**src/rtl/uart_rx.sv**
```systemverilog
// UART receiver: 8N1 framing with mid-bit sampling, feeding a small circular FIFO.
// Framing errors and FIFO overruns are reported as single-cycle pulses.
module uart_rx #(
  parameter int CLK_FREQ       = 125_000_000,
  parameter int BAUD           = 115_200,
  parameter int FIFO_ADDR_BITS = 3
) (
  input  logic       clk,
  input  logic       rst,
  input  logic       rx_i,
  input  logic       rd_en_i,
  output logic [7:0] data_o,
  output logic       fifo_empty_o,
  output logic       fifo_full_o,
  output logic       frame_err_o,
  output logic       overrun_o
);

  // state     | meaning
  // IDLE      | line idle, waiting for a low level
  // START     | half-bit wait, confirm start bit at its centre
  // DATA      | sample 8 data bits LSB first at bit centres
  // STOP      | sample stop bit; high writes the byte, low flags a framing error
  // WAIT_IDLE | after a framing error, wait for the line to return high

  localparam int BIT_CYCLES  = CLK_FREQ / BAUD;
  localparam int HALF_CYCLES = BIT_CYCLES / 2;
  localparam int CNT_W       = (BIT_CYCLES > 1) ? $clog2(BIT_CYCLES) : 1;
  localparam int AW          = FIFO_ADDR_BITS;
  localparam int DEPTH       = 2 ** FIFO_ADDR_BITS;

  localparam logic [CNT_W-1:0] BIT_LOAD  = CNT_W'(BIT_CYCLES - 1);
  localparam logic [CNT_W-1:0] HALF_LOAD = CNT_W'(HALF_CYCLES - 1);
  localparam logic [CNT_W-1:0] CNT_ONE   = CNT_W'(1);
  localparam logic [AW:0]      PTR_ONE   = (AW + 1)'(1);

  typedef enum logic [2:0] {
    S_IDLE,
    S_START,
    S_DATA,
    S_STOP,
    S_WAIT_IDLE
  } state_e;

  logic             rx_meta_q;
  logic             rx_s_q;
  state_e           state_q, state_d;
  logic [CNT_W-1:0] cnt_q, cnt_d;
  logic [2:0]       idx_q, idx_d;
  logic [7:0]       shift_q, shift_d;
  logic             frame_err_q, frame_err_d;
  logic             overrun_q, overrun_d;
  logic             wr_en;

  logic [AW:0]      wr_ptr_q, wr_ptr_d;
  logic [AW:0]      rd_ptr_q, rd_ptr_d;
  logic [7:0]       data_q, data_d;
  logic [7:0]       mem_q [DEPTH];
  logic             empty, full;
  logic             do_read, do_write;

  always_comb begin
    state_d     = state_q;
    cnt_d       = cnt_q;
    idx_d       = idx_q;
    shift_d     = shift_q;
    wr_en       = 1'b0;
    frame_err_d = 1'b0;
    unique case (state_q)
      S_IDLE: begin
        if (!rx_s_q) begin
          cnt_d   = HALF_LOAD;
          state_d = S_START;
        end
      end
      S_START: begin
        if (cnt_q == '0) begin
          if (!rx_s_q) begin
            cnt_d   = BIT_LOAD;
            idx_d   = 3'd0;
            state_d = S_DATA;
          end else begin
            state_d = S_IDLE;
          end
        end else begin
          cnt_d = cnt_q - CNT_ONE;
        end
      end
      S_DATA: begin
        if (cnt_q == '0) begin
          shift_d[idx_q] = rx_s_q;
          cnt_d          = BIT_LOAD;
          if (idx_q == 3'd7) begin
            state_d = S_STOP;
          end else begin
            idx_d = idx_q + 3'd1;
          end
        end else begin
          cnt_d = cnt_q - CNT_ONE;
        end
      end
      S_STOP: begin
        if (cnt_q == '0) begin
          if (rx_s_q) begin
            wr_en   = 1'b1;
            state_d = S_IDLE;
          end else begin
            frame_err_d = 1'b1;
            state_d     = S_WAIT_IDLE;
          end
        end else begin
          cnt_d = cnt_q - CNT_ONE;
        end
      end
      S_WAIT_IDLE: begin
        if (rx_s_q) begin
          state_d = S_IDLE;
        end
      end
      default: state_d = S_IDLE;
    endcase
  end

  // A read while full frees the slot the concurrent write lands in.
  always_comb begin
    empty     = (wr_ptr_q == rd_ptr_q);
    full      = (wr_ptr_q[AW] != rd_ptr_q[AW]) &&
                (wr_ptr_q[AW-1:0] == rd_ptr_q[AW-1:0]);
    do_read   = rd_en_i && !empty;
    do_write  = wr_en && (!full || do_read);
    overrun_d = wr_en && full && !do_read;
    wr_ptr_d  = do_write ? (wr_ptr_q + PTR_ONE) : wr_ptr_q;
    rd_ptr_d  = do_read ? (rd_ptr_q + PTR_ONE) : rd_ptr_q;
    data_d    = data_q;
    if (rd_ptr_d != wr_ptr_d) begin
      if (do_write && (rd_ptr_d[AW-1:0] == wr_ptr_q[AW-1:0])) begin
        data_d = shift_q;
      end else begin
        data_d = mem_q[rd_ptr_d[AW-1:0]];
      end
    end
  end

  always_ff @(posedge clk) begin
    if (rst) begin
      rx_meta_q   <= 1'b1;
      rx_s_q      <= 1'b1;
      state_q     <= S_IDLE;
      cnt_q       <= '0;
      idx_q       <= 3'd0;
      shift_q     <= 8'h00;
      frame_err_q <= 1'b0;
      overrun_q   <= 1'b0;
      wr_ptr_q    <= '0;
      rd_ptr_q    <= '0;
      data_q      <= 8'h00;
    end else begin
      rx_meta_q   <= rx_i;
      rx_s_q      <= rx_meta_q;
      state_q     <= state_d;
      cnt_q       <= cnt_d;
      idx_q       <= idx_d;
      shift_q     <= shift_d;
      frame_err_q <= frame_err_d;
      overrun_q   <= overrun_d;
      wr_ptr_q    <= wr_ptr_d;
      rd_ptr_q    <= rd_ptr_d;
      data_q      <= data_d;
    end
  end

  always_ff @(posedge clk) begin
    if (!rst && do_write) begin
      mem_q[wr_ptr_q[AW-1:0]] <= shift_q;
    end
  end

  assign data_o       = data_q;
  assign fifo_empty_o = empty;
  assign fifo_full_o  = full;
  assign frame_err_o  = frame_err_q;
  assign overrun_o    = overrun_q;

endmodule

```
**config.mk**
```make
export PLATFORM = asap7
export DESIGN_NAME = uart_rx
export DESIGN_NICKNAME = d
export VERILOG_FILES = /design/src/rtl/uart_rx.sv
export SDC_FILE = /design/constraint.sdc
export NUM_CORES = 1
export LEC_CHECK = 0
export ABC_CLOCK_PERIOD_IN_PS = 579
export BUFFER_PORTS_ARGS = -buffer_cell BUFx2_ASAP7_75t_R
export CAP_MARGIN = 25
export CELL_PAD_IN_SITES_DETAIL_PLACEMENT = 1
export CELL_PAD_IN_SITES_GLOBAL_PLACEMENT = 2
export CORE_AREA = 1 1 17.3 13.5
export CORNER = BC
export CTS_CLUSTER_DIAMETER = 8
export DETAILED_ROUTE_END_ITERATION = 8
export DIE_AREA = 0 0 18.3 14.5
export PLACE_DENSITY_LB_ADDON = 0.1
export REMOVE_ABC_BUFFERS = 1
export SLEW_MARGIN = 20
export SYNTH_ARGS = -nofsm -noshare
export SYNTH_HDL_FRONTEND = slang
export SYNTH_SLANG_ARGS = --single-unit
```
**constraint.sdc**
```tcl
# times in ps, capacitances in fF
create_clock -name clk -period 579 [get_ports clk]
set_input_delay 86.85 -clock clk [delete_from_list [all_inputs] [get_ports clk]]
set_output_delay 86.85 -clock clk [all_outputs]
set_load 1 [all_outputs]
```
==> impl_results.md, run 1 <==
* Outcome: finished clean
* Critical path's largest stage delay at 70 ps
* Fmax at 2654 MHz
* First-pass GRT wire length at about 3100 um
* Most frequent CP cell: OA31x2
* Clock sinks at 109
* Row cnt at 46
* Synth warn at 1
* Syn_area_per_cell at roughly 0.13 sq um
* Post-DR wirelength/cell at 2.661 um
* CP Class: reg -> reg
* Post-CTS Resized at 0
* CTS root buffer: BUFx4
* Worst hold path type: reg -> reg
* Post-DP HPWL at 1447 um
* TritonCTS buffer count at 9
* Post-DP Area at 89.54 sq um
* Startpoint class of the critical path: register
* Worst EP arrival at between 400 and 500 ps
* Worst Skew at between 4 and 5 ps
* Post-layout min period at 376.8 ps
* Starting Density at 0.4481
* Slew Limit Fails at 0
* Vias in the first global route at 5518
* Largest net degree at the start of global routing at 48
* Synth-to-Final Area Change at 1.950%
* Crit path required time at 624 ps
* Total routed wirelength at 2054 um
* Top cell type's share of synthesized area at 0.3513
* Initial DRC Count at 127
* Placer Congestion at 0.5671
* Vias at ~6300
* Relative slew margins at 0.4043
* Leading post-synthesis cells by cell area: DFFHQNx1, OA21x2, OA31x2
* Num ports at 16
* Clock latency on the worst-skew pair at 53 ps
* Storage cell area at 31.78 sq um
* Fin area at about 90 sq um
* Crit path buf inv count at 1
* ANT cells at 0
* Reg clk slew, reported paths at about 26 ps
* Pwr Total at 0.0006908 W
* CP Capture Type: register
* Synth Register Bits at 109
* Sequential share of the synthesized area at 0.3513
* Share of cells above drive strength 1 at 0.3176
* Detailed Routing Iterations Pass 1 at 3
* RSZ-0062 raised after global routing: false
* CTS HTree Levels at 3
* Total grt overflow at 0
* Final period util at 0.6508
* Die area at 265.4 sq um
* Die W at 18.30 um
* CP top delay family: compound AO/OA/AOI/OAI gates
* Drt drc at 0
* Synth cell types at 40
* Area of the multi-input gates at 50.29 sq um
* Post-CTS setup buffer count at 0
* Most used DFF post-synth: DFFHQNx1
* VDD IR max at 0.003790 V
* GR Util All Layers at 0.09425
* Crit path cell chain: XOR2x2 > OR4x1 > INVx2 > OA21x2 > OR3x1 > AO33x2 > OA31x2 > OA31x2
* Hold_buf cts at 0
* Post-DRT Antenna Nets at 0
* Static Leak at between 60 and 70 nW
* Fillers at 1266
* I/O Buffers at 15
* Setup tns final at 0 ps
* CP max stage cell: DFFHQNx1
* Core area at 201.9 sq um
* Chip Height at between 10 and 15 um
* Max_cap viols at 0
* Via density at 8.102
* Asr flop ratio synth at 0
* Worst-margin pin slew at 190.6 ps
* Crit-path max FO at 47
* Layout Nets at roughly 680
* Setup violations, final at 0
* CTS tree: built
* Fin. Hold Viols at 0
* Pwr Density at 7490 nW/um^2
* Clock buffer depth at 2
* Top cell type by total area after synthesis: DFFHQNx1
* Synth Cell Area at approximately 90 sq um
* Post-layout util at 0.4569
* Cells after synthesis at between 700 and 800
-- state kept, by name, indices dropped and copies added (netlist names) --
name / cells
cnt_q: 11
data_o: 8
frame_err_o: 1
idx_q: 3
mem_q: 64
overrun_o: 1
rd_ptr_q: 4
rx_meta_q: 1
rx_s_q: 1
shift_q: 8
state_q: 3
wr_ptr_q: 4
-- per-stage QoR --
step / setup WS, ps / instances / hold WS [ps]
after detailed placement: 209.8 / 756 / 30.93
after global placement: 212.9 / 756 / 30.72
after CTS: 210.5 / 772 / 31.68
after global routing: 198.7 / 772 / 32.37
after floorplan: 243.8 / 649 / 30.38
final: 202.2 / 772 / 31.31
-- layout make-up --
cell class	count	area share
sequential	109	0.3446
clock buffer	10	0.01249
tap	92	0.02909
inverter	84	0.03999
multi-input combinational	456	0.5452
clock inverter	6	0.01676
timing repair buffer	15	0.01186
-- placed cells by master (no fill, tap or decap), drive strengths merged, types with 13 or more instances in the layout --
cell type,Yosys,final
AND2,41,41
AND3,32,32
AND4,13,13
AOI21,27,27
BUF,55,25
DFFHQN,109,109
INV,84,86
NAND2,62,62
NOR2,22,22
OA21,65,65
OA211,24,24
OA31,26,26
OAI21,21,21
OR3,49,49
-- worst paths after layout --
path	start	endpoint	slack (ps)	cells past startpoint
hold reg to reg	rx_meta_q$_SDFF_PP1_	rx_s_q$_SDFF_PP1_	31	1
setup reg to reg	wr_ptr_q[1]$_SDFF_PP0_	data_o[6]$_SDFFE_PP0P_	202	8
hold / removal	rx_meta_q$_SDFF_PP1_	rx_s_q$_SDFF_PP1_	31	1
setup / recovery	wr_ptr_q[1]$_SDFF_PP0_	data_o[6]$_SDFFE_PP0P_	202	8
-- metal layers --
| layer | vias to the layer above | GRT usage | routed length, um |
|---|---|---|---|
| M7 | - | 0 | 0 |
| M6 | 0 | 0 | 0 |
| M5 | 0 | 0.01385 | 18 |
| M4 | 16 | 0.02371 | 150 |
| M3 | 297 | 0.1563 | 846 |
| M2 | 3572 | 0.2678 | 1039 |
| M1 | 2370 | - | - |
-- worst reg2reg max path: cells and delay by family (launching register included) --
| kind | cells | stage delay, ps |
|---|---|---|
| compound gates | 4 | 124 |
| xor+xnor | 1 | 36 |
| buf+inv | 1 | 21 |
| flops | 1 | 70 |
| simple gates | 2 | 119 |
-- report_power, final --
group	internal (W)	switching, W	total [W]
Combinational	0.0000837	0.0000994	0.000183
Sequential	0.000308	0.0000238	0.000332
Clock	0.0000611	0.000115	0.000176
Total	0.000453	0.000238	0.000691
-- cells in the mapped netlist, types with 3 or more instances --
cell type / n
OAI21x1: 21
OR2x2: 5
DFFHQNx1: 109
OA31x2: 26
OR5x1: 6
INVx1: 83
AOI21x1: 27
XNOR2x2: 6
AOI211x1: 4
AND4x1: 13
NOR3x1: 3
OA211x2: 24
NAND2x1: 62
NAND3x1: 3
AND2x2: 41
BUFx6f: 6
OR3x1: 49
OA21x2: 65
OR4x1: 7
AND3x1: 32
BUFx3: 9
BUFx4f: 3
AO21x1: 9
AND5x1: 6
AO33x2: 9
BUFx2: 37
NOR2x1: 21
-- cell families (layout without fill, tap and decap cells) --
| family | after synthesis | in the layout | synth area share |
|---|---|---|---|
| AND/OR/NAND/NOR | 251 | 251 | 0.2598 |
| AO/OA/AOI/OAI | 194 | 194 | 0.2761 |
| buffers and inverters | 139 | 115 | 0.09283 |
| flip-flops | 109 | 109 | 0.3513 |
| XOR/XNOR | 11 | 11 | 0.01998 |
(Power assumes the default switching activity.)
==> inputs of run 2 (changes only) <==
--- a/config.mk
+++ b/config.mk
@@ -5,16 +5,17 @@
 export SDC_FILE = /design/constraint.sdc
 export NUM_CORES = 1
 export LEC_CHECK = 0
-export ABC_CLOCK_PERIOD_IN_PS = 579
+export ABC_AREA = 1
+export ABC_CLOCK_PERIOD_IN_PS = 320
 export BUFFER_PORTS_ARGS = -buffer_cell BUFx2_ASAP7_75t_R
 export CAP_MARGIN = 25
 export CELL_PAD_IN_SITES_DETAIL_PLACEMENT = 1
 export CELL_PAD_IN_SITES_GLOBAL_PLACEMENT = 2
-export CORE_AREA = 1 1 17.3 13.5
+export CORE_AREA = 1 1 19.1 14.8
 export CORNER = BC
 export CTS_CLUSTER_DIAMETER = 8
 export DETAILED_ROUTE_END_ITERATION = 8
-export DIE_AREA = 0 0 18.3 14.5
+export DIE_AREA = 0 0 20.1 15.8
 export PLACE_DENSITY_LB_ADDON = 0.1
 export REMOVE_ABC_BUFFERS = 1
 export SLEW_MARGIN = 20
==> constraint.sdc (replaced) <==
# times in ps, capacitances in fF
create_clock -name clk -period 320 [get_ports clk]
set_input_delay 48 -clock clk [delete_from_list [all_inputs] [get_ports clk]]
set_output_delay 48 -clock clk [all_outputs]
set_load 1 [all_outputs]
==> run 2 against run 1 <==
  * Clock skew increased by 0.62 ps
  * Cell count increased by 7.9%
  * Highest routed layer unchanged
  * Design area increased by 3.6%
  * Maximum frequency increased by 27%
  * Worst setup slack got worse by 180 ps
  * Wire length decreased by 5.5%
  * Synthesized area increased by 1.7%
==> impl_results.md, run 2 <==
* CTS root buffer: BUFx4
* Largest net degree at the start of global routing at 29 (-40%)
* First-pass GRT wire length at 3034 um (-3.6%)
* Vias at 5760 (-7.9%)
* Post-DR wirelength/cell at 2.330 um (-12%)
* Outcome: finished clean
* Reg clk slew, reported paths at 23 ps (-3 ps)
* Placer Congestion at 0.5437 (-4.1%)
* Synth Cell Area at 91.97 sq um (+1.7%)
* Hold_buf cts at 0 (unchanged)
* Die W at 20.10 um (+9.8%)
* Total grt overflow at 0 (unchanged)
* Core area at 243.5 sq um (+21%)
* I/O Buffers at 15 (unchanged)
* Synth cell types at 35 (-13%)
* Top cell type by total area after synthesis: DFFHQNx1
* Synth-to-Final Area Change at 3.931%
* Total routed wirelength at 1941 um (-5.5%)
* Relative slew margins at 0.6281 (+0.2239)
* Commonest non-fill, non-tap cell in the layout: NOR2x1
* Crit-path max FO at 26 (-45%)
* Num ports at 16 (unchanged)
* Row cnt at 50 (+8.7%)
* Most frequent cells in the layout: NOR2x1, DFFHQNx1, OAI21x1
* Detailed Routing Iterations Pass 1 at 3 (unchanged)
* Sw Pwr at 0.0006492 W (+170%)
* Static Leak at 62.11 nW (-0.89%)
* Vias in the first global route at 5548 (+0.54%)
* CP Class: reg -> reg
* Critical path's largest stage delay at 53 ps (-17 ps)
* Top cell type's share of synthesized area at 0.3456 (-0.005737)
* Worst r2r path cells at 12 (+4)
* Clock sinks at 109 (unchanged)
* Max reg flops at 64 (unchanged)
* Pwr Density at 17630 nW/um^2 (+140%)
* GR Util All Layers at 0.07743 (-0.01682)
* Share of cells above drive strength 1 at 0.1937 (-0.1239)
* CP top delay family: XOR/XNOR gates
* Setup violations, final at 0 (unchanged)
* Clock latency on the worst-skew pair at 54 ps (about the same)
* Power share of the sequential group at 0.399 (-0.081)
* Fin. Hold Viols at 0 (unchanged)
* Max_cap viols at 0 (unchanged)
* Hold Path Stages at 2 (+1)
* Synth top cells by count: NOR2x1, DFFHQNx1, OAI21x1
* Sequential share of the synthesized area at 0.3456 (-0.005737)
* Cell with the most instances after synthesis: NOR2x1
* CP max stage cell: DFFHQNx1
* CTS HTree Levels at 3 (unchanged)
* Leading post-synthesis cells by cell area: DFFHQNx1, NOR2x1, OAI21x1
* Routed length on M4 at 75 um (-50%)
* Critical Path Stages at 12 (+4)
* Clock buffer depth at 2 (unchanged)
* Pint at 0.001036 W (+130%)
* Die area at 317.6 sq um (+20%)
* Clock power share at 0.201 (-0.054)
* Crit path buf inv count at 2 (+1)
* Final period util at 0.9291 (+0.2784)
* Post-CTS Resized at 0 (unchanged)
* Top sig layer: M5
* Post-layout util at 0.3926 (-0.06431)
* CP Capture Type: register
* Drt drc at 0 (unchanged)
* ANT cells at 0 (unchanged)
* Most frequent CP cell: OAI21x1
* Post-CTS setup buffer count at 0 (unchanged)
* M3 Routed Length at 893 um (+5.6%)
* RSZ-0062 raised after global routing: false
* Setup tns final at 0 ps (unchanged)
* Switch share at 0.3853 (+0.04082)
* Startpoint class of the critical path: register
* Crit path required time at 363 ps (-260 ps)
* Syn_area_per_cell at 0.1274 sq um (-0.87%)
* Layout Nets at 732 (+7.8%)
* Post-DRT Antenna Nets at 0 (unchanged)
* Cells after synthesis at 722 (+2.6%)
* Fmax at 3363 MHz (+27%)
* Synth warn at 1 (unchanged)
* Worst-margin pin slew at 119.0 ps (-71.63 ps)
* Slew Limit Fails at 0 (unchanged)
* Initial DRC Count at 128 (+0.79%)
* Crit path cell chain: XNOR2x2 > NAND2x1 > OAI21x1 > XOR2x2 > BUFx6f > INVx2 > OAI21x1 > OAI21x1 > NOR2x1 > OAI21x1 > NOR2x1 > NOR2x2
* TritonCTS buffer count at 9 (unchanged)
* Via density at 6.915 (-15%)
* Post-layout min period at 297.3 ps (-79.47 ps)
* WL M2 at 951 um (-8.5%)
* Asr flop ratio synth at 0 (unchanged)
* Fillers at 1475 (+17%)
* Worst Skew at 5.339 ps (+0.6163 ps)
* Most used DFF post-synth: DFFHQNx1
* Worst EP arrival at 341 ps (-81 ps)
* Starting Density at 0.3777 (-0.07042)
* Synth Register Bits at 109 (unchanged)
* Combinational power share at 0.399 (+0.134)
* Post-DP HPWL at 1485 um (+2.6%)
* CTS tree: built
* Worst hold path type: in -> reg
* Chip Height at 15.80 um (+9.0%)
* VDD IR max at 0.004272 V (+13%)
-- run 2: through the flow --
| stage | instances | hold WS [ps] | worst slack, ps | instance area (sq um) | total power, W |
|---|---|---|---|---|---|
| floorplan | 683 | 30.38 | -24.98 | 87.68 | 0.001270 |
| global placement | 817 | 30.62 | 32.51 | 93.47 | 0.001367 |
| detailed placement | 817 | 31.16 | 26.93 | 93.47 | 0.001373 |
| CTS | 833 | 5.205 | 27.95 | 95.59 | 0.001699 |
| global route | 833 | 3.977 | 15.56 | 95.59 | 0.001745 |
| finish | 833 | 8.546 | 22.67 | 95.59 | 0.001685 |
-- run 2: metal layers --
metal  up-vias  track usage
M6           0            0
M5           0      0.01295
M7           -            0
M3         122       0.1460
M2        3276       0.1999
M1        2345            -
M4          17      0.01743
-- run 2: power groups by stage --
stage | Sequential [W] | Combinational [W] | Clock (W)
6_report | 0.000673 | 0.000673 | 0.000339
2_1_floorplan | 0.000692 | 0.000578 | 0
4_1_cts | 0.000673 | 0.000679 | 0.000346
3_3_place_gp | 0.000694 | 0.000673 | 0
5_1_grt | 0.000677 | 0.000710 | 0.000359
3_5_place_dp | 0.000696 | 0.000677 | 0
-- run 2: area by class of cell --
class | count | area, sq um | share of cell area
multi-input combinational | 488 | 51.99 | 0.5439
sequential | 109 | 31.78 | 0.3325
inverter | 86 | 3.907 | 0.04088
tap | 100 | 2.916 | 0.03051
timing repair buffer | 34 | 2.872 | 0.03005
clock buffer | 13 | 1.852 | 0.01937
clock inverter | 3 | 0.2624 | 0.002746
-- run 2: worst reg2reg max path, stage by stage, from the launching register on --
cell      delay (ps)
DFFHQNx1          53
XNOR2x2           36
NAND2x1           17
OAI21x1           15
XOR2x2            29
BUFx6f            23
INVx2             44
OAI21x1           13
OAI21x1           11
NOR2x1            11
OAI21x1           14
NOR2x1            14
NOR2x2             9
-- run 2: final timing paths --
check,from,end,slack (ps)
setup reg to reg,wr_ptr_q[3]$_SDFF_PP0_,data_o[6]$_SDFFE_PP0P_,23
hold reg to reg,rx_meta_q$_SDFF_PP1_,rx_s_q$_SDFF_PP1_,29
setup / recovery,wr_ptr_q[3]$_SDFF_PP0_,data_o[6]$_SDFFE_PP0P_,23
hold / removal,rx_i,rx_meta_q$_SDFF_PP1_,9
-- run 2: logic make-up (layout without fill, tap and decap cells) --
group,count (synthesis),count (layout),share of synthesized area
buf+inv,125,136,0.08909
xor+xnor,23,23,0.04042
compound gates,211,211,0.2530
flops,109,109,0.3456
simple gates,254,254,0.2719
==> inputs of run 3 (changes only) <==
--- a/config.mk
+++ b/config.mk
@@ -18,6 +18,7 @@
 export DIE_AREA = 0 0 20.1 15.8
 export PLACE_DENSITY_LB_ADDON = 0.1
 export REMOVE_ABC_BUFFERS = 1
+export SETUP_SLACK_MARGIN = 15.0
 export SLEW_MARGIN = 20
 export SYNTH_ARGS = -nofsm -noshare
 export SYNTH_HDL_FRONTEND = slang
==> constraint.sdc (replaced) <==
# times in ps, capacitances in fF
create_clock -name clk -period 320 [get_ports clk]
set_input_delay 32 -clock clk [delete_from_list [all_inputs] [get_ports clk]]
set_output_delay 32 -clock clk [all_outputs]
set_load 1 [all_outputs]
==> run 3 against run 2 <==
  * Total power grew 1.5%
  * Die area did not move
  * Sequential power hardly changed
  * Flip-flop and latch count did not move
  * Largest power group is now combinational cells
==> impl_results.md, run 3 (same netlist as run 2, synthesis figures left out) <==
* Outcome: finished clean
* Total grt overflow at 0 (unchanged)
* Die area at 317.6 sq um (unchanged)
* Combinational power share at 0.412 (+0.013)
* Post-DP HPWL at 1481 um (-0.30%)
* Pint at 0.001058 W (+2.1%)
* Crit-path max FO at 8 (-69%)
* Row cnt at 50 (unchanged)
* Post-DRT Antenna Nets at 0 (unchanged)
* Power share of the sequential group at 0.392 (-0.007)
* Crit path required time at 363 ps (about the same)
* Worst EP arrival at 334 ps (-7 ps)
* CTS HTree Levels at 3 (unchanged)
* Core area at 243.5 sq um (unchanged)
* Commonest non-fill, non-tap cell in the layout: NOR2x1
* Detailed Routing Iterations Pass 1 at 4 (+1)
* Fin area at 96.93 sq um (+1.4%)
* Switch share at 0.3816 (-0.003773)
* Worst Skew at 5.849 ps (+0.5099 ps)
* CP Capture Type: register
* Vias in the first global route at 5447 (-1.8%)
* Chip Height at 15.80 um (unchanged)
* Fin. Hold Viols at 0 (unchanged)
* Layout Nets at 746 (+1.9%)
* GR Util All Layers at 0.07699 (-0.0004336)
* Post-Layout Cell Count at 847 (+1.7%)
* Via density at 6.843 (-1.0%)
* Clock buffer depth at 2 (unchanged)
* CTS tree: built
* Reg clk slew, reported paths at 26 ps (+3 ps)
* Worst-margin pin slew at 120.4 ps (+1.393 ps)
* Critical path's largest stage delay at 49 ps (-4 ps)
* Placer Congestion at 0.5700 (+4.8%)
* TritonCTS buffer count at 9 (unchanged)
* ANT cells at 0 (unchanged)
* Clock sinks at 109 (unchanged)
* RSZ-0062 raised after global routing: false
* Vias at 5796 (+0.63%)
* Final period util at 0.9085 (-0.02066)
* First-pass GRT wire length at 3003 um (-1.0%)
* CTS root buffer: BUFx4
* Largest net degree at the start of global routing at 23 (-21%)
* CP Class: reg -> reg
* Synth-to-Final Area Change at 5.390%
* Post-DP Area at 94.08 sq um (+0.66%)
* Pwr Density at 17650 nW/um^2 (+0.12%)
* Worst hold path type: in -> reg
* Most frequent cells in the layout: NOR2x1, DFFHQNx1, OAI21x1
* Most frequent CP cell: NOR2x2
* Clock power share at 0.195 (-0.006)
* CP max stage cell: DFFHQNx1
* Fillers at 1496 (+1.4%)
* Startpoint class of the critical path: register
* Share of cells above drive strength 1 at 0.2102 (+0.01645)
* Hold_ws at 8.875 ps (+0.3294 ps)
* Total routed wirelength at 1957 um (+0.82%)
* Fmax at 3440 MHz (+2.3%)
* Slew Limit Fails at 0 (unchanged)
* Setup violations, final at 0 (unchanged)
* VDD IR max at 0.003962 V (-7.3%)
* Setup tns final at 0 ps (unchanged)
* Crit path cell chain: NAND2x2 > NOR2x2 > NAND2x2 > NOR2x2 > NAND3x2 > NOR2x2 > NAND2x2 > NOR2x2 > NAND2x2 > OAI21x1 > OAI21x1 > NOR2x1 > NOR2x2
* Clock latency on the worst-skew pair at 53 ps (about the same)
* Relative slew margins at 0.6238 (-0.004354)
* Starting Density at 0.3777 (unchanged)
* I/O Buffers at 15 (unchanged)
* Drt drc at 0 (unchanged)
* Num ports at 16 (unchanged)
* Static Leak at 63.95 nW (+3.0%)
* Die W at 20.10 um (unchanged)
* Area of the multi-input gates at 51.99 sq um (unchanged)
* Max_cap viols at 0 (unchanged)
* # placed instances at 822 (+0.61%)
* Max reg flops at 64 (unchanged)
* Post-DR wirelength/cell at 2.311 um (-0.84%)
* Post-layout min period at 290.7 ps (-6.610 ps)
* Initial DRC Count at 117 (-8.6%)
* Storage cell area at 31.80 sq um (about the same)
* Sw Pwr at 0.0006527 W (+0.53%)
## run 3: timing repair
| action | CTS | global route |
|---|---|---|
| setup endpoints to repair | 0 | 8 |
| endpoints found under the hold margin | 2 | 1 |
| hold buffers | 2 | 1 |
| gates resized for setup | 0 | 1 |
| setup buffers | 0 | 6 |
## run 3: area by class of cell
type,instances,area share
Timing Repair Buffer,48,0.04362
Tap cell,100,0.03008
Sequential cell,109,0.3281
Multi-Input combinational cell,488,0.5364
Inverter,86,0.04031
Clock buffer,15,0.02076
Clock inverter,1,0.0007521
## run 3: power by group through the flow
stage	clock network [W]	logic, W	registers [W]
3_3_place_gp	0	0.000694	0.000695
4_1_cts	0.000342	0.000700	0.000673
3_5_place_dp	0	0.000697	0.000695
5_1_grt	0.000354	0.000741	0.000675
2_1_floorplan	0	0.000578	0.000692
6_report	0.000334	0.000705	0.000671
## run 3: per-stage QoR
| stage | utilization | total power (W) | worst slack [ps] |
|---|---|---|---|
| floorplan | - | 0.001270 | -24.98 |
| global placement | 0.3864 | 0.001388 | 21.08 |
| detailed placement | 0.3864 | 0.001392 | 19.52 |
| CTS | 0.3956 | 0.001715 | 19.96 |
| global route | 0.3981 | 0.001770 | 16.22 |
| finish | 0.3981 | 0.001711 | 29.28 |
## run 3: critical path, delay by kind of cell, from the launching register on
kind	cells	cell delay, ps
AOI/OAI and AO/OA	2	27
and+or+nand+nor	11	196
DFF	1	49
## run 3: worst paths after layout
path,slack [ps],endpoint,depth (start not counted),startpoint
min reg2reg,31,rx_s_q$_SDFF_PP1_,1,rx_meta_q$_SDFF_PP1_
max,29,data_o[4]$_SDFFE_PP0P_,13,cnt_q[0]$_SDFFE_PP0P_
min,9,cnt_q[3]$_SDFFE_PP0P_,3,rst
max reg2reg,29,data_o[4]$_SDFFE_PP0P_,13,cnt_q[0]$_SDFFE_PP0P_
## run 3: metal layers
metal / track usage / wire length (um) / vias to the layer above
M7: 0 / 0 / -
M6: 0 / 0 / 0
M5: 0.01412 / 24 / 0
M4: 0.01597 / 79 / 26
M3: 0.1462 / 892 / 140
M2: 0.1977 / 961 / 3256
M1: - / - / 2374
